[src/rtl/truth_table_sequencer.sv]
// Exhaustive 4-input sweep generator and checker for y = a&~b | c&~d.
// Each vector is held DWELL cycles; y_in is sampled on the last cycle of the dwell.
module truth_table_sequencer #(
  parameter int DWELL = 10
) (
  input  logic       clk,
  input  logic       rst_n,
  input  logic       start,
  input  logic       y_in,
  output logic       a,
  output logic       b,
  output logic       c,
  output logic       d,
  output logic [3:0] vec_idx,
  output logic       busy,
  output logic       done,
  output logic       pass,
  output logic       mismatch,
  output logic [4:0] err_count,
  output logic [3:0] fail_idx
);

  localparam logic [7:0] DWELL_LAST = 8'(DWELL - 1);

  typedef enum logic [1:0] {
    IDLE = 2'd0,
    RUN  = 2'd1,
    DONE = 2'd2
  } state_t;

  state_t     state_q, state_d;
  logic [7:0] dwell_q, dwell_d;
  logic [3:0] vec_idx_q, vec_idx_d;
  logic       a_q, b_q, c_q, d_q;
  logic       busy_q, busy_d;
  logic       done_q, done_d;
  logic       pass_q, pass_d;
  logic       mismatch_q, mismatch_d;
  logic [4:0] err_count_q, err_count_d;
  logic [3:0] fail_idx_q, fail_idx_d;
  logic       y_exp;

  // Golden response for the vector currently on the stimulus pins.
  assign y_exp = (a_q & ~b_q) | (c_q & ~d_q);

  always_comb begin
    state_d     = state_q;
    dwell_d     = dwell_q;
    vec_idx_d   = vec_idx_q;
    busy_d      = busy_q;
    done_d      = done_q;
    pass_d      = pass_q;
    mismatch_d  = 1'b0;
    err_count_d = err_count_q;
    fail_idx_d  = fail_idx_q;

    case (state_q)
      IDLE, DONE: begin
        if (start) begin
          state_d     = RUN;
          dwell_d     = 8'd0;
          vec_idx_d   = 4'd0;
          err_count_d = 5'd0;
          fail_idx_d  = 4'd0;
          busy_d      = 1'b1;
          done_d      = 1'b0;
          pass_d      = 1'b0;
        end
      end
      RUN: begin
        if (dwell_q == DWELL_LAST) begin
          dwell_d = 8'd0;
          if (y_in != y_exp) begin
            mismatch_d = 1'b1;
            if (err_count_q != 5'd16) err_count_d = err_count_q + 5'd1;
            if (err_count_q == 5'd0)  fail_idx_d  = vec_idx_q;
          end
          if (vec_idx_q == 4'd15) begin
            state_d = DONE;
            busy_d  = 1'b0;
            done_d  = 1'b1;
            pass_d  = (err_count_d == 5'd0);
          end else begin
            vec_idx_d = vec_idx_q + 4'd1;
          end
        end else begin
          dwell_d = dwell_q + 8'd1;
        end
      end
      default: begin
        // Unreachable encoding: fall back to a clean idle.
        state_d     = IDLE;
        dwell_d     = 8'd0;
        vec_idx_d   = 4'd0;
        busy_d      = 1'b0;
        done_d      = 1'b0;
        pass_d      = 1'b0;
        err_count_d = 5'd0;
        fail_idx_d  = 4'd0;
      end
    endcase
  end

  always_ff @(posedge clk or negedge rst_n) begin
    if (!rst_n) begin
      state_q     <= IDLE;
      dwell_q     <= 8'd0;
      vec_idx_q   <= 4'd0;
      a_q         <= 1'b0;
      b_q         <= 1'b0;
      c_q         <= 1'b0;
      d_q         <= 1'b0;
      busy_q      <= 1'b0;
      done_q      <= 1'b0;
      pass_q      <= 1'b0;
      mismatch_q  <= 1'b0;
      err_count_q <= 5'd0;
      fail_idx_q  <= 4'd0;
    end else begin
      state_q     <= state_d;
      dwell_q     <= dwell_d;
      vec_idx_q   <= vec_idx_d;
      // Stimulus pins are a registered copy of the next index, so they track vec_idx exactly.
      a_q         <= vec_idx_d[3];
      b_q         <= vec_idx_d[2];
      c_q         <= vec_idx_d[1];
      d_q         <= vec_idx_d[0];
      busy_q      <= busy_d;
      done_q      <= done_d;
      pass_q      <= pass_d;
      mismatch_q  <= mismatch_d;
      err_count_q <= err_count_d;
      fail_idx_q  <= fail_idx_d;
    end
  end

  assign a         = a_q;
  assign b         = b_q;
  assign c         = c_q;
  assign d         = d_q;
  assign vec_idx   = vec_idx_q;
  assign busy      = busy_q;
  assign done      = done_q;
  assign pass      = pass_q;
  assign mismatch  = mismatch_q;
  assign err_count = err_count_q;
  assign fail_idx  = fail_idx_q;

endmodule

[config.mk]
export PLATFORM = ihp-sg13g2
export DESIGN_NAME = truth_table_sequencer
export DESIGN_NICKNAME = d
export VERILOG_FILES = /design/src/rtl/truth_table_sequencer.sv
export SDC_FILE = /design/constraint.sdc
export NUM_CORES = 1
export LEC_CHECK = 0
export BUFFER_PORTS_ARGS = -buffer_cell sg13g2_buf_2
export CAP_MARGIN = 15
export CORE_MARGIN = 17
export CORE_UTILIZATION = 35
export CTS_BUF_LIST = sg13g2_buf_4
export CTS_CLUSTER_SIZE = 6
export DETAILED_ROUTE_END_ITERATION = 12
export HOLD_SLACK_MARGIN = 0.15
export PLACE_DENSITY = 0.64
export SLEW_MARGIN = 15
export SYNTH_ARGS = -nofsm -noshare
export SYNTH_HDL_FRONTEND = slang
export SYNTH_SLANG_ARGS = --single-unit
[constraint.sdc]
create_clock -name clk -period 3.39 [get_ports clk]
set_input_delay 0.1695 -clock clk [delete_from_list [all_inputs] [get_ports clk]]
set_output_delay 0.1695 -clock clk [all_outputs]
set_load 0.01 [all_outputs]
[ihp-sg13g2_excerpts/config.mk]
# From ihp-sg13g2/config.mk (excerpt)
# The design's config.mk overrides what is set with ?=.
export DONT_USE_CELLS += \
sg13g2_lgcp_1 \
sg13g2_sighold \
sg13g2_slgcp_1 \
sg13g2_dfrbp_2
export IO_PLACER_V ?= Metal2
export IO_PLACER_H ?= Metal3
export MIN_ROUTING_LAYER    ?= Metal2
export MAX_ROUTING_LAYER    ?= Metal5
[ihp-sg13g2_excerpts/tech.lef]
# From ihp-sg13g2/lef/sg13g2_tech.lef (excerpt)
LAYER Metal2
  TYPE ROUTING ;
  DIRECTION VERTICAL ;
  PITCH 0.48 ;
  WIDTH 0.20 ;
END Metal2
LAYER Metal3
  TYPE ROUTING ;
  DIRECTION HORIZONTAL ;
  PITCH 0.42 ;
  WIDTH 0.20 ;
END Metal3
LAYER Metal4
  TYPE ROUTING ;
  DIRECTION VERTICAL ;
  PITCH 0.48 ;
  WIDTH 0.20 ;
END Metal4
LAYER Metal5
  TYPE ROUTING ;
  DIRECTION HORIZONTAL ;
  PITCH 0.42 ;
  WIDTH 0.20 ;
END Metal5
# From ihp-sg13g2/lef/sg13g2_stdcell.lef (excerpt)
SITE CoreSite
  CLASS CORE ;
  SIZE 0.48 BY 3.78 ;
END CoreSite
[ihp-sg13g2_excerpts/setRC.tcl]
# From ihp-sg13g2/setRC.tcl (excerpt)
# kohm/um and pF/um, for estimates until the routed wires are extracted.
set_layer_rc -layer Metal2 -resistance 2.53519E-03 -capacitance 1.69121E-04
set_layer_rc -layer Metal3 -resistance 1.54329E-03 -capacitance 1.82832E-04
set_layer_rc -layer Metal4 -resistance 6.31424E-04 -capacitance 1.66454E-04
set_layer_rc -layer Metal5 -resistance 6.84051E-04 -capacitance 8.57431E-05
set_wire_rc -signal -resistance 2.07259E-03 -capacitance 1.73072E-04
set_wire_rc -clock -resistance 2.48603E-03 -capacitance 1.44812E-04
[ihp-sg13g2_excerpts/cells.lib]
/* An excerpt, not the whole library; the values are those that the flow read. Cells: for some kinds
   of gate, the type with the most total area after synthesis of the first run. Some cells of the
   worst setup path after layout of the first run are included. Some of that path's arcs have their
   delay table, with only the index points near the path's slews and loads. Of an arc's conditions,
   only those that set its delay on the path are kept. Further tables are examples, with their first
   few index points only. Everything else is left out. */
/* ihp-sg13g2/lib/sg13g2_stdcell_typ_1p20V_25C.lib */
library (sg13g2_stdcell_typ_1p20V_25C) {
  delay_model : table_lookup;
  capacitive_load_unit (1,pf);
  leakage_power_unit : "1pW";
  time_unit : "1ns";
  voltage_unit : "1V";
  input_threshold_pct_fall : 50;
  input_threshold_pct_rise : 50;
  nom_temperature : 25;
  nom_voltage : 1.2;
  output_threshold_pct_fall : 50;
  output_threshold_pct_rise : 50;
  slew_lower_threshold_pct_fall : 20;
  slew_lower_threshold_pct_rise : 20;
  slew_upper_threshold_pct_fall : 80;
  slew_upper_threshold_pct_rise : 80;
  operating_conditions (sg13g2_stdcell_typ_1p20V_25C) {
    process : 1;
    temperature : 25;
    voltage : 1.2;
  }
  power_lut_template (POWER_7x7ds1) {
    variable_1 : input_transition_time;
    variable_2 : total_output_net_capacitance;
  }
  lu_table_template (TIMING_DELAY_7x7ds1) {
    variable_1 : input_net_transition;
    variable_2 : total_output_net_capacitance;
  }
  power_lut_template (passive_POWER_7x1ds1) {
    variable_1 : input_transition_time;
  }
  cell (sg13g2_a21o_1) {
    area : 12.7008;
    pin (X) {
      direction : "output";
      function : "((A1*A2)+B1)";
      timing () {
        related_pin : "A2";
        timing_sense : positive_unate;
        timing_type : combinational;
        when : "!B1";
        cell_rise (TIMING_DELAY_7x7ds1) {
          index_1 ("0.0966, 0.174, 0.3294");
          index_2 ("0.001, 0.0234");
          values ( \
            "0.117911, 0.188922", \
            "0.142171, 0.214277", \
            "0.17877, 0.252846" \
          );
        }
      }
    }
    pin (A1) {
      direction : "input";
      capacitance : 0.00271758;
      rise_capacitance : 0.00270998;
      fall_capacitance : 0.00272519;
    }
    pin (A2) {
      direction : "input";
      capacitance : 0.00280734;
      rise_capacitance : 0.00285139;
      fall_capacitance : 0.00276328;
    }
    pin (B1) {
      direction : "input";
      capacitance : 0.00263163;
      rise_capacitance : 0.00269596;
      fall_capacitance : 0.00256731;
    }
  }
  cell (sg13g2_and4_1) {
    area : 14.5152;
    pin (X) {
      direction : "output";
      function : "(A*B*C*D)";
      timing () {
        related_pin : "C";
        timing_sense : positive_unate;
        timing_type : combinational;
        cell_rise (TIMING_DELAY_7x7ds1) {
          index_1 ("0.0186, 0.0966, 0.174");
          index_2 ("0.0234, 0.039, 0.0648");
          values ( \
            "0.218892, 0.264012, 0.336482", \
            "0.247489, 0.292928, 0.36531", \
            "0.270213, 0.315775, 0.388469" \
          );
        }
      }
    }
    pin (A) {
      direction : "input";
      capacitance : 0.00236977;
      rise_capacitance : 0.0023564;
      fall_capacitance : 0.00238314;
    }
    pin (B) {
      direction : "input";
      capacitance : 0.00249579;
      rise_capacitance : 0.00253026;
      fall_capacitance : 0.00246131;
    }
    pin (C) {
      direction : "input";
      capacitance : 0.00249119;
      rise_capacitance : 0.00253497;
      fall_capacitance : 0.00244741;
    }
    pin (D) {
      direction : "input";
      capacitance : 0.00249915;
      rise_capacitance : 0.00255237;
      fall_capacitance : 0.00244592;
    }
  }
  cell (sg13g2_buf_1) {
    area : 7.2576;
    pin (X) {
      direction : "output";
      function : "A";
      timing () {
        related_pin : "A";
        timing_sense : positive_unate;
        timing_type : combinational;
        cell_rise (TIMING_DELAY_7x7ds1) {
          index_1 ("0.0966, 0.174");
          index_2 ("0.0234, 0.039");
          values ( \
            "0.149228, 0.192875", \
            "0.170779, 0.214343" \
          );
        }
      }
    }
    pin (A) {
      direction : "input";
      capacitance : 0.00226339;
      rise_capacitance : 0.00229273;
      fall_capacitance : 0.00223405;
    }
  }
  cell (sg13g2_dfrbpq_1) {
    area : 48.9888;
    cell_leakage_power : 510.516;
    pin (Q) {
      direction : "output";
      function : "IQ";
      timing () {
        related_pin : "CLK";
        timing_sense : non_unate;
        timing_type : rising_edge;
        cell_rise (TIMING_DELAY_7x7ds1) {
          index_1 ("0.0186, 0.0966");
          index_2 ("0.0234, 0.039, 0.0648");
          values ( \
            "0.221556, 0.264872, 0.336742", \
            "0.259702, 0.303134, 0.374646" \
          );
        }
      }
    }
    pin (CLK) {
      direction : "input";
      capacitance : 0.00276968;
      rise_capacitance : 0.00296935;
      fall_capacitance : 0.00253673;
      internal_power () {
        rise_power (passive_POWER_7x1ds1) {
          index_1 ("0.0186, 0.0966, 0.174");
          values ( \
            "0.0110468, 0.0106605, 0.0106869" \
          );
        }
      }
    }
    pin (D) {
      direction : "input";
      capacitance : 0.00141962;
      rise_capacitance : 0.00140953;
      fall_capacitance : 0.00142972;
    }
    pin (RESET_B) {
      direction : "input";
      capacitance : 0.00508666;
      rise_capacitance : 0.00509659;
      fall_capacitance : 0.00507838;
    }
    ff (IQ,IQN) {
      clear : "RESET_B'";
      clocked_on : "CLK";
      next_state : "D";
    }
  }
  cell (sg13g2_nand2_2) {
    area : 10.8864;
    pin (Y) {
      direction : "output";
      function : "!(A*B)";
      timing () {
        related_pin : "A";
        timing_sense : negative_unate;
        timing_type : combinational;
        cell_fall (TIMING_DELAY_7x7ds1) {
          index_1 ("0.0186, 0.0966, 0.174");
          index_2 ("0.001, 0.0468, 0.078");
          values ( \
            "0.027759, 0.128487, 0.194985", \
            "0.0486642, 0.169885, 0.237191", \
            "0.0604594, 0.205843, 0.277278" \
          );
        }
      }
    }
    pin (A) {
      direction : "input";
      capacitance : 0.00559162;
      rise_capacitance : 0.00568422;
      fall_capacitance : 0.00549903;
    }
    pin (B) {
      direction : "input";
      capacitance : 0.00571313;
      rise_capacitance : 0.00595231;
      fall_capacitance : 0.00547395;
    }
  }
  cell (sg13g2_nand3_1) {
    area : 9.072;
    cell_leakage_power : 87.1848;
    pin (Y) {
      direction : "output";
      function : "!(A*B*C)";
    }
    pin (A) {
      direction : "input";
      capacitance : 0.00287977;
      rise_capacitance : 0.00291574;
      fall_capacitance : 0.0028438;
    }
    pin (B) {
      direction : "input";
      capacitance : 0.00300949;
      rise_capacitance : 0.00311491;
      fall_capacitance : 0.00290407;
    }
    pin (C) {
      direction : "input";
      capacitance : 0.00297917;
      rise_capacitance : 0.00310025;
      fall_capacitance : 0.00285809;
    }
  }
  cell (sg13g2_nor2_1) {
    area : 7.2576;
    cell_leakage_power : 82.9235;
    pin (Y) {
      direction : "output";
      function : "!(A+B)";
    }
    pin (A) {
      direction : "input";
      capacitance : 0.00304068;
      rise_capacitance : 0.00301218;
      fall_capacitance : 0.00306918;
    }
    pin (B) {
      direction : "input";
      capacitance : 0.00291906;
      rise_capacitance : 0.00299277;
      fall_capacitance : 0.00284534;
    }
  }
  cell (sg13g2_nor2b_2) {
    area : 12.7008;
    pin (Y) {
      direction : "output";
      function : "!(A+!B_N)";
      timing () {
        related_pin : "B_N";
        timing_sense : positive_unate;
        timing_type : combinational;
        cell_rise (TIMING_DELAY_7x7ds1) {
          index_1 ("0.0186, 0.0966, 0.174");
          index_2 ("0.001, 0.0468");
          values ( \
            "0.0785573, 0.213982", \
            "0.116584, 0.252127", \
            "0.14183, 0.278166" \
          );
        }
      }
    }
    pin (A) {
      direction : "input";
      capacitance : 0.00567165;
      rise_capacitance : 0.00582798;
      fall_capacitance : 0.00551533;
    }
    pin (B_N) {
      direction : "input";
      capacitance : 0.00268047;
      rise_capacitance : 0.00272502;
      fall_capacitance : 0.00263592;
    }
  }
  cell (sg13g2_o21ai_1) {
    area : 9.072;
    cell_leakage_power : 126.64;
    pin (Y) {
      direction : "output";
      function : "!((A1+A2)*B1)";
      internal_power () {
        related_pin : "B1";
        rise_power (POWER_7x7ds1) {
          index_1 ("0.0186, 0.0966");
          index_2 ("0.001, 0.0234");
          values ( \
            "0.00172614, 0.00224959", \
            "0.00156982, 0.00200902" \
          );
        }
      }
    }
    pin (A1) {
      direction : "input";
      capacitance : 0.00337155;
      rise_capacitance : 0.00346418;
      fall_capacitance : 0.00327892;
    }
    pin (A2) {
      direction : "input";
      capacitance : 0.0033406;
      rise_capacitance : 0.00352754;
      fall_capacitance : 0.00315366;
    }
    pin (B1) {
      direction : "input";
      capacitance : 0.00320963;
      rise_capacitance : 0.00329962;
      fall_capacitance : 0.00311964;
    }
  }
}
# [Use of the excerpt's cells after synthesis of the first run]
[synth_cells_by_type] cell="dfrbpq_1" count=25 area_um2=1224.7
[synth_cells_by_type] cell="o21ai_1" count=29 area_um2=263.1
[synth_cells_by_type] cell="nand3_1" count=17 area_um2=154.2
[synth_cells_by_type] cell="nor2_1" count=12 area_um2=87.1
[synth_cells_by_type] cell="buf_1" count=7 area_um2=50.8
[synth_cells_by_type] cell="a21o_1" count=3 area_um2=38.1
[synth_cells_by_type] cell="nor2b_2" count=3 area_um2=38.1
[synth_cells_by_type] cell="and4_1" count=1 area_um2=14.5
[synth_cells_by_type] cell="nand2_2" count=1 area_um2=10.9
[synth_cells_by_type] cell="types not in the excerpt (23)" count=74 area_um2=741.9
[synth_cells_by_type] cell="all cells" count=172 area_um2=2623.4

# [Cell delays on the worst setup path of the routed design of the first run]
# Extracted parasitics: loads include the wires, and delays are computed at the effective capacitance, not at the whole load.
[layout_launch] kind="register -> register" launch_clock_arrival_ns=0.1953
[layout_path_arcs] cell="dfrbpq_1" arc="CLK->Q" edge_in_out="rise->rise" wire_delay_in_ns=0.0000 input_slew_ns=0.0449 output_load_pF=0.0260 cell_delay_ns=0.2414 out_arrival_ns=0.4367
[layout_path_arcs] cell="nor2b_2" arc="B_N->Y" edge_in_out="rise->rise" wire_delay_in_ns=0.0003 input_slew_ns=0.1112 output_load_pF=0.0110 cell_delay_ns=0.1508 out_arrival_ns=0.5878
[layout_path_arcs] cell="and4_1" arc="C->X" edge_in_out="rise->rise" wire_delay_in_ns=0.0001 input_slew_ns=0.0706 output_load_pF=0.0308 cell_delay_ns=0.2593 out_arrival_ns=0.8472
[layout_path_arcs] cell="buf_1" arc="A->X" edge_in_out="rise->rise" wire_delay_in_ns=0.0002 input_slew_ns=0.1416 output_load_pF=0.0357 cell_delay_ns=0.1960 out_arrival_ns=1.0433
[layout_path_arcs] cell="nand2_2" arc="A->Y" edge_in_out="rise->fall" wire_delay_in_ns=0.0003 input_slew_ns=0.1513 output_load_pF=0.0182 cell_delay_ns=0.1089 out_arrival_ns=1.1524
[layout_path_arcs] cell="nor4_1" arc="A->Y" edge_in_out="fall->rise" wire_delay_in_ns=0.0002 input_slew_ns=0.0843 output_load_pF=0.0036 cell_delay_ns=0.1686 out_arrival_ns=1.3212
[layout_path_arcs] cell="a21o_1" arc="A2->X" edge_in_out="rise->rise" wire_delay_in_ns=0.0000 input_slew_ns=0.1270 output_load_pF=0.0023 cell_delay_ns=0.1316 out_arrival_ns=1.4528
[layout_capture] t_arrival_ns=1.4528 t_required_ns=3.4767 slack_ns=2.0238

==> results, run 1 <==
- The routed design uses 2.27 mm of Metal3 wire.
- The endpoint with the worst hold slack is state_q[0].
- The worst hold path passes through 3 cells.
- The sequential cell fraction of total power is 72.8%.
- The floorplan step defined a die boundary enclosing 14,500 µm².
- The final critical-path share of the clock period is 40.3%.
- In the post-synthesis netlist, the biggest area contributors are sg13g2_dfrbpq_1 (47%), sg13g2_o21ai_1 (10%), sg13g2_nand3_1 (5.9%).
- Timing would allow up to 732 MHz.
- Internal power comes to 445 µW.
- The number of buffers on the longest clock path is 2.
- The number of tapcells is 0.
- After filler insertion, the fill cell instance count of the layout stands at 464.
- STA puts the critical path data arrival time at 1.45 ns.
- When the netlist entered floorplanning its net count stood at 176.
- The net switching share of the total power is 15.3%.
- The worst reg2reg path depth is 6.
- The part of the Yosys area used for sequential elements is 46.7%.
- VDD sags by at most 1.39 mV.
- The cell accounting for the most synthesized area is sg13g2_dfrbpq_1.
- The flow ran to the end, and the final reports show no timing, DRC or antenna violations.
- The initial antenna violation count came to 0.
- In this run the most critical hold path is launched from start.
- The transition time of the tightest slew-check pin is 0.367 ns.
- The number of max-fanout violations in the final report is 0.
- The congestion estimate from routability-driven global placement came to 0.471.
- The number of synthesized register bits is 25.
- In the synthesized netlist, the number of instances is 172.
- For this run, the number of Yosys warnings is 1.
- The highest metal layer with signal wires is Metal4.
- The reg-to-reg critical path endpoint is pass.
- In this run the tool buffered the top-level ports with 24 buffer cells.
- In the final layout, the share of cells above drive strength 1 is 17.5%.
- Each instance of the synthesized netlist takes up on average 15.3 µm².
- The first-pass iteration count of the detailed router is 4.
- The core footprint is 7150 µm².
- The wire-length estimate of the detail-placed layout is 3.69 mm.
- The most frequent cell after synthesis is sg13g2_o21ai_1.
- The category of the worst setup path launch point is a register.
- The worst setup path startpoint is dwell_q[0].
- The logic gate share of total power is 3.6%.
- Counting I/O delays and the setup requirement, the final critical path takes 1.37 ns.
- TritonCTS built the clock tree.
- The register-to-register setup slack is 2.02 ns.
- Once layout is complete, the utilization of the core stands at 40.3%.
- The predominant post-synthesis flop cell is sg13g2_dfrbpq_1.
- The number of max-capacitance violations reported is 0.
- In the final routing, the length of wire on Metal2 measures 2.40 mm.
- The first global-routing pass estimated 7.80 mm of wire.
- The pin count of the biggest net entering global routing is 9.
- Across every metal layer, demand over resource in global routing totals 4.88%.
- The highest net fanout along the worst path is 8.
- For this run, the slowest stage of the critical path takes 0.26 ns.
- After detailed routing, the average wire length per cell comes to 23.3 µm.
- The Metal4 wire length is 117 µm.
- In this run, post-CTS hold repair placed 0 buffers.
- Power spread over the standard cell area amounts to 183 nW/µm².
- Sorting the synthesized cells by how often they occur yields sg13g2_o21ai_1 (29), sg13g2_dfrbpq_1 (25), sg13g2_nand3_1 (17), sg13g2_inv_1 (13), sg13g2_nor2_1 (12).
- The leakage component of the power is 278 nW.
- The register cell area after layout is 1220 µm².
- The number of buffers inserted by post-CTS setup repair is 0.
- Clock tree synthesis found a total of 25 sinks.
- The worst setup path is captured at a register.
- The top-area cell type share of the netlist area is 46.7%.
- Counting distinct cell types in the post-synthesis netlist gives 32.
- Clock skew on the completed layout was measured at 0.00532 ns.
- At the end of the flow, the number of nets in the layout was 209.
- The worst max-slew margin expressed relative to the limit is 85.4%.
- The netlist area before placement is 2620 µm².
- The post-CTS resize count is 0.
- The vias per cell is 6.22.
- Setup repair after global routing left no endpoint under its margin.
- For this configuration, the core starts out at a cell density of 36.7%.
- Of the total power, the clock network draws 23.5%.
- The via count of the first global-routing pass is 1,333.
- The floorplan step set the die width to 121 µm.
- The count of H-tree levels built during CTS is 2.
- The total grt overflow is 0.
- The area occupied by multi-input gates is 1180 µm².
- Clock-pin slew was measured on the worst setup and hold paths at 0.05 ns.
- Across all layers, the routed design uses 1,282 vias.
- The number of hold-slack violations in the final timing report is 0.
- The floorplan has 22 rows.
- In this run the worst hold path is classified as in -> reg.
- The worst setup path category is reg -> reg.
- In this run the critical register-to-register path is launched from dwell_q[0].
- The number of DRC violations after detailed routing is 0.
- The total negative setup slack is 0 ns.
- The overall die height is 121 µm.
- The final count of negative-setup-slack endpoints is 0.
- In this run, the number of DRC markers left after iteration 0 of detailed routing was 111.
- Relative to the synthesized area, the layout overhead comes to 9.82%.
- The slowest stage of the critical path belongs to the cell sg13g2_and4_1.
- Wires add up to 4.79 mm.
- Traced cell by cell, the critical path runs through nor2b_2 > and4_1 > buf_1 > nand2_2 > nor4_1 > a21o_1.
- CTS placed an instance of sg13g2_buf_4 at the clock tree root.
- The max-slew violation total from the final report came to 0.
- The number of diodes added for antenna fixing is 0.
- The number of routed nets with antenna violations is 0.
- Summed over all nets, the switching power comes to 80.5 µW.
- The number of buffers created by CTS is 5.
- The clock reaches the later pin of the worst-skew pair after 0.20 ns.
- At the worst endpoint, the required time is 3.48 ns.
- 25 I/O pins were placed.
## sequential cells by signal (all words and copies together), names as in the netlist
signal / count
a: 1
dwell_q: 8
err_count: 5
fail_idx: 4
mismatch: 1
pass: 1
state_q: 2
vec_idx: 3
## cell families (layout without fill, tap and decap cells)
| logic type | Yosys count | count (layout) | share of synthesized area, % |
|---|---|---|---|
| AND/OR/NAND/NOR | 77 | 77 | 27.7 |
| AO/OA/AOI/OAI | 43 | 43 | 15.8 |
| flip-flops | 25 | 25 | 46.7 |
| buffers and inverters | 24 | 58 | 8.16 |
| XOR/XNOR | 3 | 3 | 1.66 |
## stage by stage
step	setup WS (ns)	total power [mW]	cell area, µm²	hold slack [ns]	cells
after floorplan	2.29	0.396	2620	0.267	172
after global placement	2.09	0.406	2790	0.289	198
after detailed placement	2.05	0.407	2790	0.292	198
after CTS	2.03	0.529	2880	0.159	206
after global routing	1.88	0.546	2880	0.154	206
final	2.02	0.526	2880	0.167	206
## final cells by class
class / count / area share [%]
clock buffers: 5 / 2.52
clock inverters: 3 / 0.567
inverters: 13 / 2.46
multi-input cells: 123 / 41.1
flip-flops and latches: 25 / 42.5
repair buffers: 37 / 10.8
## layer usage
metal	GRT usage, %	vias to the layer above
Metal1	-	692
Metal2	11.9	575
Metal3	8.02	15
Metal4	0	0
Metal5	0	-
## power groups by stage
| stage | clock (mW) | sequential (mW) | combinational, mW |
|---|---|---|---|
| finish | 0.124 | 0.383 | 0.0192 |
| global route | 0.141 | 0.383 | 0.0217 |
| CTS | 0.127 | 0.383 | 0.0195 |
| detailed placement | 0 | 0.387 | 0.0194 |
| global placement | 0 | 0.387 | 0.0195 |
| floorplan | 0 | 0.388 | 0.00820 |
## worst max-delay path by stage
stage / slack [ns] / endpoint / cells past startpoint
detailed placement: 2.05 / pass / 6
global route: 1.88 / pass / 6
finish: 2.02 / pass / 6
global placement: 2.09 / pass / 6
CTS: 2.03 / pass / 6
floorplan: 2.29 / fail_idx[0] / 7
## critical path: cells and delay by family, from the launching register on
kind                   cells  cell delay (ns)
and+or+nand+nor            4             0.69
DFF                        1             0.24
buffers and inverters      1             0.20
AOI/OAI and AO/OA          1             0.13
## layout by cell type (no fill, tap or decap), types with 2 or more instances in the layout
| cell type | instances |
|---|---|
| sg13g2_dfrbpq_1 | 25 |
| sg13g2_buf_1 | 13 |
| sg13g2_nor2b_2 | 3 |
| sg13g2_nand2_1 | 8 |
| sg13g2_nand2b_1 | 3 |
| sg13g2_nand3_1 | 17 |
| sg13g2_nand4_1 | 9 |
| sg13g2_o21ai_1 | 29 |
| sg13g2_xor2_1 | 2 |
| sg13g2_a21o_1 | 3 |
| sg13g2_buf_2 | 24 |
| sg13g2_and2_1 | 2 |
| sg13g2_or3_1 | 2 |
| sg13g2_buf_4 | 5 |
| sg13g2_a21oi_1 | 5 |
| sg13g2_nor4_1 | 2 |
| sg13g2_or2_1 | 2 |
| sg13g2_a22oi_1 | 5 |
| sg13g2_nor3_1 | 8 |
| sg13g2_inv_1 | 16 |
| sg13g2_nor2b_1 | 3 |
| sg13g2_nor2_1 | 12 |
(Power assumes the default switching activity.)
==> run 2: changes to the inputs <==
==> constraint.sdc (replaced) <==
create_clock -name clk -period 1.4 [get_ports clk]
set_input_delay 0.07 -clock clk [delete_from_list [all_inputs] [get_ports clk]]
set_output_delay 0.07 -clock clk [all_outputs]
set_load 0.01 [all_outputs]
==> run 2 against run 1 <==
- first-iteration DRC count fell by 52%
- sequential power rose by 140%
- fmax grew 7.9%
- global-route usage is 0.16 points lower
- register-to-register slack lost 1.9 ns
- highest routed layer unchanged
==> results, run 2 (synthesis results as in run 1) <==
- The flow ran to the end, and the final reports show no timing, DRC or antenna violations.
- Across the VDD grid, the largest voltage drop is 2.28 mV.
- For the worst-skew pair, the clock arrives at the later sink with an insertion delay of 0.20 ns.
- For this block, the via count after detailed routing is 1,321.
- Of the cells placed in the final design, the portion with a size suffix greater than 1 is 16.8%.
- The worst max-slew margin expressed relative to the limit is 92.1%.
- The number of DRC violations after detailed routing is 0.
- The critical path in this run is classified as reg -> reg.
- The routed design uses 60 µm of Metal4 wire.
- STA classifies the critical path startpoint as a register.
- Of all nets on the critical path, the largest fanout is 8.
- Setup violations remaining at the end of the flow were counted as 0.
- The final net count is 217.
- The vias per cell is 6.17.
- The worst path uses 90.4% of the clock period.
- The first-pass iteration count of the detailed router is 4.
- The repair_antennas step left the layout with diodes totalling 0.
- The transition time of the tightest slew-check pin is 0.198 ns.
- After detailed routing, the wire length on Metal2 is 2.52 mm.
- The TritonCTS clock tree is done.
- Timing analysis after detailed placement gives a worst setup slack of 0.167 ns.
- The path type of the worst min-delay path is reg -> reg.
- The max-slew violation total from the final report was 0.
- Summing all multi-input logic gate instances after layout gives 1180 µm².
- In the post-route analysis, the smallest setup slack over all paths is 0.134 ns.
- The number of max-fanout violations in the final report is 0.
- Entering global routing, the biggest net connects 9 pins.
- The via count of the first global-routing pass is 1,332.
- The worst setup path is captured at a register.
- The core footprint is 7150 µm².
- Leaving out fill and tap cells, the most frequent cell in the layout is sg13g2_o21ai_1.
- The clock drives 25 sinks.
- The number of routed nets with antenna violations is 0.
- The number of hold-slack violations in the final timing report is 0.
- The register with the most flip-flops in the layout has 8 of them.
- Static timing analysis puts the maximum clock frequency at 790 MHz.
- The die covers 14,500 µm².
- The total negative setup slack is 0 ns.
- The placed instances occupy a cell area of 2830 µm².
- The floorplan has 22 rows.
- Once detailed placement completed, the half-perimeter wirelength came to 3.75 mm.
- For the finished layout, the period the worst path requires is 1.27 ns.
- The count of H-tree levels built during CTS is 2.
- The detailed router finished its first iteration with 53 violations.
- Buffers inserted during clock tree synthesis total 5.
- The overall die height is 121 µm.
- The filler cells instantiated in the layout total 471.
- The Metal3 routed wirelength is 2.26 mm.
- The worst clock skew on the final layout is 0.00610 ns.
- Wires add up to 4.85 mm.
- The total global routing track utilization is 4.72%.
- Routability-driven placement finished with a final weighted congestion of 0.471.
- For this design the static power due to leakage is 272 nW.
- After clock tree synthesis, the clock-pin slew on the worst setup and hold paths is 0.05 ns.
- At the worst endpoint, the required time is 1.47 ns.
- The register cell area after layout is 1220 µm².
- The CTS root buffer is sg13g2_buf_4.
- Data on the critical path arrives at its endpoint at 1.34 ns.
- From synthesis to final layout, the design area changed by 13.1%.
- The number of buffers on the longest clock path is 2.
- Setup repair after global routing left no endpoint under its margin.
- For this configuration, the core starts out at a cell density of 36.7%.
- The finished layout cell area is 2970 µm².
- Across the placement rows, the number of tap cells is 0.
- For this design the ratio of total power to cell area is 431 nW/µm².
- The most flop-heavy register is dwell_q.
- The I/O pin total is 25.
- The post-detailed-route wirelength per cell is 22.6 µm.
- Measured on the finished design, the core utilization comes to 41.5%.
- The first global-routing pass estimated 7.68 mm of wire.
- Max-cap violations in this run came to 0.
- Global routing finished with a remaining overflow of 0.
- The total power after layout is 1.28 mW.
- The width of the chip is 121 µm.
- The initial antenna violation count is 0.
- Input and output buffers added on the ports amount to 24.
- In the layout the commonest cells are sg13g2_o21ai_1 (29), sg13g2_dfrbpq_1 (25), sg13g2_buf_2 (24).
## run 2: critical path, cell delays in order, from the launching register on
cell	delay (ns)
sg13g2_dfrbpq_1	0.24
sg13g2_nor2b_2	0.15
sg13g2_and4_1	0.27
sg13g2_buf_1	0.17
sg13g2_nand4_1	0.13
sg13g2_o21ai_1	0.11
sg13g2_a22oi_1	0.07
## run 2: layout make-up
| class | instances | area share [%] |
|---|---|---|
| Multi-Input combinational cell | 123 | 39.9 |
| Clock buffer | 5 | 2.45 |
| Inverter | 13 | 2.39 |
| Clock inverter | 3 | 0.550 |
| Timing Repair Buffer | 45 | 13.4 |
| Sequential cell | 25 | 41.3 |
## run 2: path summary, 6_finish.rpt
path	start	endpoint	slack, ns	depth (start not counted)
worst max-delay path	dwell_q[0]	vec_idx[2]	0.13	6
worst min-delay path	fail_idx[1]	fail_idx[1]	0.30	2
worst max register to register	dwell_q[0]	vec_idx[2]	0.13	6
worst min register to register	fail_idx[1]	fail_idx[1]	0.30	2
max in group asynchronous	rst_n	fail_idx[1]	0.65	3
min in group asynchronous	rst_n	dwell_q[0]	0.47	2
## run 2: where the power goes
part	switching, mW	internal (mW)
Combinational	0.0293	0.0230
Sequential	0.00638	0.921
Clock	0.161	0.139
## run 2: layer usage
layer   share of wire, %  global-route usage [%]  vias up
Metal5                 0                       0        -
Metal4               1.2                       0        0
Metal2                52                    11.5      594
Metal1                 -                       -      707
Metal3                47                    7.79       20
## run 2: through the flow
step | hold WS (ns) | instances
floorplan | 0.167 | 172
finish | 0.299 | 214
detailed placement | 0.258 | 203
CTS | 0.306 | 214
global placement | 0.251 | 203
global route | 0.320 | 214
## run 2: repair_timing
action,4_1_cts,5_1_grt
resized for setup,0,0
hold endpoints to repair,6,0
hold buffers,3,0
setup buffers,0,0
==> run 3: changes to the inputs <==
--- a/config.mk
+++ b/config.mk
@@ -7,12 +7,14 @@
 export LEC_CHECK = 0
 export BUFFER_PORTS_ARGS = -buffer_cell sg13g2_buf_2
 export CAP_MARGIN = 15
+export CORE_ASPECT_RATIO = 0.8
 export CORE_MARGIN = 17
 export CORE_UTILIZATION = 35
 export CTS_BUF_LIST = sg13g2_buf_4
 export CTS_CLUSTER_SIZE = 6
 export DETAILED_ROUTE_END_ITERATION = 12
 export HOLD_SLACK_MARGIN = 0.15
+export MAX_ROUTING_LAYER = Metal4
 export PLACE_DENSITY = 0.64
 export SLEW_MARGIN = 15
 export SYNTH_ARGS = -nofsm -noshare
==> run 3 against run 2 <==
- cell area fell by 0.61%
- flip-flop and latch count stayed put
- non-clock buffer count decreased by 3
- fmax is 1.6% lower
==> results, run 3 (synthesis results as in run 1) <==
- The clock net sink count is 25.
- The total power density per cell area is 433 nW/µm².
- The first-pass GRT wire length is 8.02 mm.
- The first routing iteration left 57 violations.
- The H-tree was split into 2 levels.
- STA classifies the critical path endpoint as a register.
- The clock latency on the worst-skew pair is 0.19 ns.
- The path type of the worst min-delay path is reg -> reg.
- The placed wire-length estimate after detailed placement is 3.64 mm.
- In this run, placement finished with an instance count of 200.
- After filler insertion, the fill cell instance count of the layout stands at 446.
- At the pin with the least slew margin, the transition time is 0.230 ns.
- The critical path is of the reg -> reg type.
- The TritonCTS clock tree is done.
- The max-slew violation total from the final report is 0.
- The utilization after layout is 42.6%.
- The quantity of I/O buffers inserted on ports is 24.
- The total grt overflow is 0.
- The total global routing track utilization is 6.72%.
- The most flop-heavy register is dwell_q.
- The number of antenna diodes in the final layout is 0.
- The hold path startpoint is fail_idx[0].
- The fraction of final layout cells sized beyond drive strength 1 is 18.0%.
- The final count of negative-setup-slack endpoints is 0.
- Dividing the detail-routed wire length by the instance count gives 22.6 µm.
- The largest voltage drop on the vdd net is 3.57 mV.
- For the worst setup path, the data required time is 1.47 ns.
- The clock passes through at most 2 buffers.
- The run finished with clean final reports.
- The number of max-fanout violations in the final report was 0.
- The register with the most flip-flops in the layout has 8 of them.
- The library cells used most frequently in the layout, excluding fill and tap cells, are sg13g2_o21ai_1 (29), sg13g2_dfrbpq_1 (25), sg13g2_buf_2 (25).
- The top achievable clock speed is 777 MHz.
- Along the worst path, the maximum fanout reaches 8.
- Measured against its own limit, the worst slew margin works out to 90.8%.
- In this run the remaining antenna-violating nets after routing total 0.
- The number of hold-slack violations in the final timing report was 0.
- The initial standard-cell utilization of the core is 37.9%.
- STA classifies the critical path startpoint as a register.
- The initial antenna violation count was 0.
- The final net count is 214.
- Across the routed clock network, the largest skew measured is 0.00191 ns.
- The final layout contains routed wiring with a total length of 4.77 mm.
- The worst path uses 91.9% of the clock period.
- The first detailed-routing pass ran for 4 iterations.
- The pin count of the biggest net entering global routing is 9.
- The placer congestion estimate is 0.606.
- The I/O pin total is 25.
- Max-cap violations in this run came to 0.
- The count of non-filler cells in the finished layout is 211.
- Leaving out fill and tap cells, the most frequent cell in the layout is sg13g2_o21ai_1.
- After layout, the minimum clock period comes to 1.29 ns.
- The area enclosed by the die boundary is 14,600 µm².
- The core region is 6930 µm².
- The via count of the first global-routing pass is 1,406.
- The vias per cell is 6.23.
- The floorplan has 19 rows.
- The number of DRC violations after detailed routing is 0.
- The most critical setup path has its startpoint at dwell_q[0].
- The number of tapcells is 0.
- The reg-to-reg critical path startpoint is dwell_q[0].
- Setup total negative slack on the finished layout was measured at 0 ns.
- The count of vias placed by the detailed router is 1,315.
- Compared with the post-synthesis result, the final layout area differs by 12.4%.
- The CTS root buffer is sg13g2_buf_4.
- The overall die height is 111 µm.
- The width of the chip is 131 µm.
- Setup repair after global routing left no endpoint under its margin.
- The number of buffers created by CTS is 5.
- The analysis attributes to cell leakage a power of 261 nW.
- The endpoint arrival time on the critical path is 1.35 ns.
- The clock input transition at the sequential cells of the worst setup and hold paths is 0.05 ns.
==> run 3: metrics by stage <==
stage               instance area (µm²)  power [mW]  hold slack (ns)  setup WS, ns
floorplan                          2620       0.959            0.167         0.297
CTS                                2950        1.29            0.305        0.0929
detailed placement                 2810       0.985            0.252         0.102
global route                       2950        1.32            0.319        0.0276
finish                             2950        1.28            0.301         0.113
global placement                   2810       0.984            0.251         0.161
==> run 3: layer usage <==
layer / global-route usage, % / wire length [µm]
Metal2: 10.9 / 2310
Metal3: 8.55 / 2400
Metal4: 0 / 57
Metal5: - / 0
==> run 3: power breakdown <==
group / internal (mW) / switching [mW] / total [mW]
Clock: 0.139 / 0.159 / 0.297
Sequential: 0.921 / 0.00645 / 0.927
Combinational: 0.0229 / 0.0291 / 0.0519
Total: 1.08 / 0.194 / 1.28
==> run 3: cell type report <==
cell class | count | area [µm²] | area share [%]
inverter | 13 | 70.8 | 2.40
clock inverter | 3 | 16.3 | 0.554
timing repair buffer | 42 | 377 | 12.8
clock buffer | 5 | 72.6 | 2.46
multi-input combinational | 123 | 1190 | 40.2
sequential | 25 | 1220 | 41.5
==> run 3: worst paths after layout <==
kind	end	slack (ns)	cells after the start
max	vec_idx[2]	0.11	6
min in group asynchronous	err_count[2]	0.47	2
min	fail_idx[0]	0.30	2
max in group asynchronous	fail_idx[1]	0.54	4
max reg2reg	vec_idx[2]	0.11	6
min reg2reg	fail_idx[0]	0.30	2
==> run 3: timing repair <==
item / in CTS / in global routing
setup endpoints to repair: 0 / 2
setup buffers: 0 / 0
hold buffers: 3 / 0
endpoints found under the hold margin: 7 / 0
resized for setup: 0 / 1
==> run 3: worst max-delay path: stages (launching register included) <==
cell             delay (ns)
sg13g2_dfrbpq_1        0.24
sg13g2_nor2b_2         0.15
sg13g2_and4_2          0.26
sg13g2_buf_1           0.18
sg13g2_nand4_1         0.14
sg13g2_o21ai_1         0.11
sg13g2_a22oi_1         0.07
